<file path="src/rtl/adder_pkg.sv">
// rtl/adder_pkg.sv - shared sizing helpers for the pipelined adder tree
package adder_pkg;

  localparam int MAX_NUM = 64;

  function automatic int clog2(input int n);
    int r;
    r = 0;
    for (int v = 1; v < n; v = v * 2) r++;
    return r;
  endfunction

  function automatic int out_bits(input int bits, input int num, input int grow);
    return (grow != 0) ? bits + clog2(num) : bits;
  endfunction

  // Partial-sum count held by stage s; s = -1 yields the raw lane count.
  function automatic int stage_cnt(input int num, input int s);
    return (num + (1 << (s + 1)) - 1) >> (s + 1);
  endfunction

endpackage

</file>
<file path="src/rtl/adder_tree_pipe_if.sv">
// rtl/adder_tree_pipe_if.sv - valid/ready operand and result bundle of the adder tree
interface adder_tree_pipe_if #(
  parameter int NUM      = 4,
  parameter int BITS     = 8,
  parameter int OUT_BITS = 8
);
  logic                 in_valid;
  logic                 in_ready;
  logic [NUM*BITS-1:0]  in_data;
  logic                 out_valid;
  logic                 out_ready;
  logic [OUT_BITS-1:0]  out_data;
  logic                 out_ovf;

  modport master (
    output in_valid, in_data, out_ready,
    input  in_ready, out_valid, out_data, out_ovf
  );

  modport slave (
    input  in_valid, in_data, out_ready,
    output in_ready, out_valid, out_data, out_ovf
  );
endinterface

</file>
<file path="src/rtl/adder_tree_stage.sv">
// rtl/adder_tree_stage.sv - one registered tree level: pairwise adds, odd pass-through, valid/ready
module adder_tree_stage
  import adder_pkg::*;
#(
  parameter int IN_CNT   = 2,
  parameter int IN_BITS  = 8,
  parameter int SIGNED   = 0,
  parameter int RST_DATA = 0
) (
  input  logic                                            clk,
  input  logic                                            rst,
  input  logic                                            up_valid,
  output logic                                            up_ready,
  input  logic [IN_CNT*IN_BITS-1:0]                       up_data,
  output logic                                            dn_valid,
  input  logic                                            dn_ready,
  output logic [stage_cnt(IN_CNT, 0)*(IN_BITS+1)-1:0]     dn_data
);

  localparam int OUT_CNT = stage_cnt(IN_CNT, 0);
  localparam int OW      = IN_BITS + 1;

  logic                     valid_q;
  logic [OUT_CNT*OW-1:0]    data_q;
  logic [OUT_CNT*OW-1:0]    sum;

  function automatic logic [OW-1:0] ext(input logic [IN_BITS-1:0] x);
    return (SIGNED != 0) ? {x[IN_BITS-1], x} : {1'b0, x};
  endfunction

  always_comb begin
    sum = '0;
    for (int k = 0; k < IN_CNT / 2; k++) begin
      sum[k*OW +: OW] = ext(up_data[(2*k)*IN_BITS +: IN_BITS])
                      + ext(up_data[(2*k+1)*IN_BITS +: IN_BITS]);
    end
    if (IN_CNT % 2 == 1) begin
      sum[(OUT_CNT-1)*OW +: OW] = ext(up_data[(IN_CNT-1)*IN_BITS +: IN_BITS]);
    end
  end

  // An empty stage always accepts, so bubbles collapse under a downstream stall.
  assign up_ready = !valid_q || dn_ready;

  always_ff @(posedge clk) begin
    if (rst) begin
      valid_q <= 1'b0;
      if (RST_DATA != 0) data_q <= '0;
    end else if (up_ready) begin
      valid_q <= up_valid;
      if (up_valid) data_q <= sum;
    end
  end

  assign dn_valid = valid_q;
  assign dn_data  = data_q;

endmodule

</file>
<file path="src/rtl/adder_tree_pipe.sv">
// rtl/adder_tree_pipe.sv - NUM-lane pipelined adder tree with backpressure and wrap/saturate narrowing
module adder_tree_pipe
  import adder_pkg::*;
#(
  parameter int NUM    = 4,
  parameter int BITS   = 8,
  parameter int SIGNED = 0,
  parameter int GROW   = 0,
  parameter int SAT    = 0
) (
  input  logic               clk,
  input  logic               rst,
  adder_tree_pipe_if.slave   bus
);

  localparam int LEVELS   = clog2(NUM);
  localparam int SUM_W    = BITS + LEVELS;
  localparam int OUT_BITS = out_bits(BITS, NUM, GROW);

  if (NUM < 2 || NUM > MAX_NUM) begin : g_bad_num
    $fatal(1, "adder_tree_pipe: NUM=%0d outside 2..%0d", NUM, MAX_NUM);
  end

  for (genvar s = 0; s < LEVELS; s++) begin : g_lvl
    localparam int IN_CNT = stage_cnt(NUM, s - 1);
    localparam int IN_W   = BITS + s;
    localparam int DN_W   = stage_cnt(NUM, s) * (IN_W + 1);

    logic [IN_CNT*IN_W-1:0] up_data;
    logic                   up_valid;
    logic                   up_ready;
    logic                   dn_valid;
    logic                   dn_ready;
    logic [DN_W-1:0]        dn_data;

    if (s == 0) begin : g_head
      assign up_data  = bus.in_data;
      assign up_valid = bus.in_valid;
    end else begin : g_link
      assign up_data  = g_lvl[s-1].dn_data;
      assign up_valid = g_lvl[s-1].dn_valid;
    end

    if (s == LEVELS - 1) begin : g_tail
      assign dn_ready = bus.out_ready;
    end else begin : g_mid
      assign dn_ready = g_lvl[s+1].up_ready;
    end

    // The last level doubles as the output register, so its data is reset too.
    adder_tree_stage #(
      .IN_CNT   (IN_CNT),
      .IN_BITS  (IN_W),
      .SIGNED   (SIGNED),
      .RST_DATA ((s == LEVELS - 1) ? 1 : 0)
    ) u_stage (
      .clk      (clk),
      .rst      (rst),
      .up_valid (up_valid),
      .up_ready (up_ready),
      .up_data  (up_data),
      .dn_valid (dn_valid),
      .dn_ready (dn_ready),
      .dn_data  (dn_data)
    );
  end

  logic [SUM_W-1:0]    sum;
  logic [OUT_BITS-1:0] result;
  logic                ovf;

  assign sum           = g_lvl[LEVELS-1].dn_data;
  assign bus.in_ready  = g_lvl[0].up_ready;
  assign bus.out_valid = g_lvl[LEVELS-1].dn_valid;

  if (GROW != 0) begin : g_grow
    assign result = sum;
    assign ovf    = 1'b0;
  end else begin : g_narrow
    localparam logic [BITS-1:0] SMIN = BITS'(1) << (BITS - 1);
    localparam logic [BITS-1:0] SMAX = ~SMIN;

    logic [SUM_W-BITS:0] head;
    logic [BITS-1:0]     sat_val;

    // A signed value fits iff every bit from the BITS-1 sign position upward agrees.
    assign head    = sum[SUM_W-1:BITS-1];
    assign ovf     = (SIGNED != 0) ? !((&head) || !(|head)) : (|head[SUM_W-BITS:1]);
    assign sat_val = (SIGNED != 0) ? (sum[SUM_W-1] ? SMIN : SMAX) : '1;
    assign result  = (SAT != 0 && ovf) ? sat_val : sum[BITS-1:0];
  end

  assign bus.out_data = result;
  assign bus.out_ovf  = ovf;

endmodule

</file>
<file path="src/flat_wrapper.sv">
// flat-port wrapper written by rule: the top's interface ports become plain ports
module adder_tree_pipe_flat import adder_pkg::*;
#(
  parameter int NUM    = 4,
  parameter int BITS   = 8,
  parameter int SIGNED = 0,
  parameter int GROW   = 0,
  parameter int SAT    = 0
)
  (clk, rst, bus_in_valid, bus_in_data, bus_out_ready, bus_in_ready, bus_out_valid, bus_out_data, bus_out_ovf);
  adder_tree_pipe_if #(.NUM(NUM), .BITS(BITS), .OUT_BITS(8)) bus_i ();
  input  logic clk;
  input  logic rst;
  input wire logic [$bits(bus_i.in_valid)-1:0] bus_in_valid;
  input wire logic [$bits(bus_i.in_data)-1:0] bus_in_data;
  input wire logic [$bits(bus_i.out_ready)-1:0] bus_out_ready;
  output wire logic [$bits(bus_i.in_ready)-1:0] bus_in_ready;
  output wire logic [$bits(bus_i.out_valid)-1:0] bus_out_valid;
  output wire logic [$bits(bus_i.out_data)-1:0] bus_out_data;
  output wire logic [$bits(bus_i.out_ovf)-1:0] bus_out_ovf;
  assign bus_i.in_valid = bus_in_valid;
  assign bus_i.in_data = bus_in_data;
  assign bus_i.out_ready = bus_out_ready;
  assign bus_in_ready = bus_i.in_ready;
  assign bus_out_valid = bus_i.out_valid;
  assign bus_out_data = bus_i.out_data;
  assign bus_out_ovf = bus_i.out_ovf;
  adder_tree_pipe #(.NUM(NUM), .BITS(BITS), .SIGNED(SIGNED), .GROW(GROW), .SAT(SAT)) u_core (.clk(clk), .rst(rst), .bus(bus_i));
endmodule
</file>
<file path="config.mk">
export PLATFORM = ihp-sg13g2
export DESIGN_NAME = adder_tree_pipe_flat
export DESIGN_NICKNAME = d
export VERILOG_FILES = /design/src/rtl/adder_pkg.sv /design/src/rtl/adder_tree_pipe_if.sv /design/src/rtl/adder_tree_stage.sv /design/src/rtl/adder_tree_pipe.sv /design/src/flat_wrapper.sv
export SDC_FILE = /design/constraint.sdc
export NUM_CORES = 1
export LEC_CHECK = 0
export ABC_AREA = 1
export BUFFER_PORTS_ARGS = -buffer_cell sg13g2_buf_2
export CAP_MARGIN = 20
export CORE_ASPECT_RATIO = 0.6
export CORE_UTILIZATION = 35
export DETAILED_ROUTE_END_ITERATION = 12
export PLACE_DENSITY = 0.57
export SLEW_MARGIN = 20
export SYNTH_ARGS = -nofsm -noshare
export SYNTH_HDL_FRONTEND = slang
export SYNTH_SLANG_ARGS = --single-unit
</file>
<file path="constraint.sdc">
create_clock -name clk -period 2.1 [get_ports clk]
set_clock_uncertainty 0.15 [all_clocks]
set_input_delay 0.42 -clock clk [delete_from_list [all_inputs] [get_ports clk]]
set_output_delay 0.42 -clock clk [all_outputs]
set_load 0.01 [all_outputs]
</file>
==> flow_results.org <==
** CTS
- Clock transition at the register clock pins on the worst setup and hold paths after CTS :: 0.04 ns
- In this run, CTS created clock tree buffers numbering 9.
- Clock tree synthesis selected as its root buffer the cell sg13g2_buf_4.
- TritonCTS Sinks :: 30
- Clock tree from TritonCTS :: built
- Max H-tree Level :: 3
- The number of hold buffers added after CTS was 0.
- Clock Latency Late Sink :: 0.22 ns
- Once the clock tree was built, the resizer swapped 0 gates to a different size.
- Longest Clk Path Bufs :: 2
- Post CTS Setup Buffer Count :: 0

** Synthesis
- In this run the mean area of a mapped cell was 14.1 sq um.
- Area fraction in compound gates after synthesis :: 0.117
- By area, the combinational part of the netlist is dominated by simple AND/OR/NAND/NOR gates.
- Post-synth design cell area :: 3490 sq um
- After synthesis the netlist holds a flip-flop and latch count of 30.
- Synth cell types :: 21
- Total of warnings raised by yosys :: 1
- Counting every instance in the synthesized netlist gives 247.
- Share of the yosys chip area belonging to registers :: 0.421
- Parity-gate share of the synthesized area counting xor and xnor cells :: 0.146
- Of the total synthesized cell area, the portion taken by AND, OR, NAND and NOR gates is 0.266.
- The portion of synthesized area spent on multiplexers is 0.

** Detailed routing
- The highest metal layer carrying signal wires in the routed design is Metal4.
- For this block, the routed nets add up to 6080 um of wire.
- The first routing iteration left 66 violations.
- Routed Antenna Nets :: 0
- Metal3 wire length :: 3510 um
- The first TritonRoute pass finished after 4 iterations.
- Dividing the detail-routed wire length by the instance count gives 18.5 um.
- The routed layout has 1,631 vias.
- DRC :: 0
- Metal4 wirelength from detailed routing :: 15 um
- Dividing the detail-routed via count by the number of cells gives 4.96.
- In the final routing, the length of wire on Metal2 measures 2560 um.

** Timing
- Slew at the pin with the worst max-slew slack :: 0.185 ns
- Setup repair after global routing left no endpoint under its margin.
- The final-report hold violation count was 0.
- The worst pin sits at a relative slew slack of 0.926.
- Setup slack on the critical path of the routed design comes to 0.576 ns.
- Fmax achieved :: 0.656 GHz
- Setup_tns :: 0 ns
- Setup Viol. Count Final :: 0
- The max-fanout violation count is 0.
- Number of max-slew violations in the final report :: 0
- Period minus WS final :: 1.52 ns
- Period Utilization, post-route :: 0.726

** GRT
- Pin count of the biggest net entering global routing :: 9
- Initial antenna violation count :: 0
- The number of global-route vias before repair was 1,757.
- For this run, the total global-route usage over all layers was measured as 0.0483.
- Global-route congestion overflow total :: 0
- The first global-routing pass estimated 9570 um of wire.

** Worst setup path
- Along the worst path, the maximum fanout reaches 3.
- The critical path in this run is classified as in -> reg.
- For the worst setup path, the data required time is 2.05 ns.
- Critical path endpoint category :: flop
- Worst EP arrival :: 1.48 ns
- STA classifies the critical path startpoint as a primary input.
- The worst register-to-register path has a depth of 14.

** Finish
- In the final layout, the multi-input gates occupy 1840 sq um.
- Summing all flip-flop and latch instances after layout gives 1470 sq um.
- Of the cells placed in the final design, the portion with a size suffix greater than 1 is 0.249.
- In the layout the commonest cells are sg13g2_nand2_1 (50), sg13g2_buf_2 (46), sg13g2_dfrbpq_1 (30), sg13g2_tiehi (30), sg13g2_a21oi_1 (25).
- Count of antenna diodes in the layout :: 0
- In the final design database the tool counted 365 nets.
- Number of filler instances in the final layout :: 617
- Growth of design area from synthesis to finish :: 21.2%
- The library cell used most frequently in the layout, excluding fill and tap cells, is sg13g2_nand2_1.

** Die
- Height of the chip :: 112 um
- The die is 164 um wide.
- For this configuration, the core starts out at a cell density of 0.360.
- Well-tap cell count :: 0
- Number of top-level design ports :: 47
- Total die area :: 18,400 sq um
- Total core area :: 9690 sq um
- In this run the core area contains 20 standard-cell rows.

** Worst hold path
- Hold Path Depth :: 2
- The min-delay analysis places its worst path in the category reg -> reg.

** Pwr
- Leakage power figure :: 358 nW
- Pwr Density :: 375 nW/um^2
- Max VDD drop :: 0.0181 V

** Placement
- Port bufs :: 46
- Placer's final routability congestion estimate :: 0.509
- Detailed placement finished with a half-perimeter wire length of 5020 um.
- Setup slack at placement :: 0.350 ns

** Job
- Max Cap Violations :: 0

** Outcome
- Outcome :: completed
-- worst paths after layout --
| path | from | end | slack [ns] |
|---|---|---|---|
| setup reg to reg | u_core.g_lvl[0].u_stage.dn_data[9] | u_core.g_lvl[1].u_stage.dn_data[8] | 0.68 |
| setup / recovery | bus_in_data[8] | u_core.g_lvl[0].u_stage.dn_data[8] | 0.58 |
| hold / removal | u_core.g_lvl[0].u_stage.dn_valid | u_core.g_lvl[1].u_stage.dn_valid | 0.16 |
| hold reg to reg | u_core.g_lvl[0].u_stage.dn_valid | u_core.g_lvl[1].u_stage.dn_valid | 0.16 |
-- power breakdown --
part	switching (mW)	internal (mW)	total, mW
registers	0.0400	0.872	0.912
clock network	0.138	0.159	0.298
logic	0.205	0.170	0.375
total	0.383	1.20	1.58
-- per-layer routing --
metal / vias to the layer above / track usage
Metal3: 4 / 0.0974
Metal1: 935 / -
Metal2: 692 / 0.0943
Metal5: - / 0
Metal4: 0 / 0
-- cell families after synthesis --
logic type | count (synthesis)
compound gates | 44
xor+xnor | 35
buf+inv | 26
flops | 30
other cells | 1
simple gates | 111
-- metrics by stage --
step                power [mW]   util  cells  cell area [sq um]  hold slack (ns)
finish                    1.58  0.436    329               4230            0.161
global route              1.68  0.436    329               4230            0.181
CTS                       1.60  0.436    329               4230            0.160
detailed placement        1.30  0.422    318               4080            0.147
global placement          1.29  0.422    318               4080            0.148
floorplan                 1.19      -    276               3700            0.132
-- state kept, by name (all words and copies together) (netlist names) --
register / count
u_core.g_lvl.u_stage.dn_data: 28
u_core.g_lvl.u_stage.dn_valid: 2
-- cell usage after synthesis (all sizes together) --
library cell | n | area share
a21oi | 26 | 0.069
a22oi | 1 | 0.0031
buf | 12 | 0.025
dfrbpq | 30 | 0.42
inv | 14 | 0.022
nand2 | 74 | 0.18
nand2b | 3 | 0.0094
nand3 | 6 | 0.016
nor2 | 20 | 0.042
nor2b | 4 | 0.010
nor3 | 1 | 0.0026
o21ai | 17 | 0.044
or2 | 3 | 0.0078
tiehi | 1 | 0.0021
xnor2 | 16 | 0.067
xor2 | 19 | 0.079
-- layout make-up --
class,instances,share of cell area
clock buffer,9,0.0309
clock inverter,2,0.00258
inverter,14,0.0185
multi-input combinational,190,0.436
sequential,30,0.348
tie,30,0.0515
timing repair buffer,54,0.112
-- worst max-delay path, cell delays in order --
cell and delay [ns]:
sg13g2_buf_2 0.07, sg13g2_nand2_2 0.07, sg13g2_o21ai_1 0.17, sg13g2_nand2_1 0.11, sg13g2_nand2_2 0.06, sg13g2_nand2_2 0.05
sg13g2_nand2_2 0.04, sg13g2_nand2_2 0.05, sg13g2_nand2_2 0.05, sg13g2_nand2_2 0.05, sg13g2_nand2_2 0.05, sg13g2_nand2_2 0.05
sg13g2_nand2_1 0.04, sg13g2_nand2_1 0.06, sg13g2_nand2_1 0.05, sg13g2_nand2_1 0.05, sg13g2_nand2_1 0.04
Note: power is estimated with default switching activity, not from simulation.
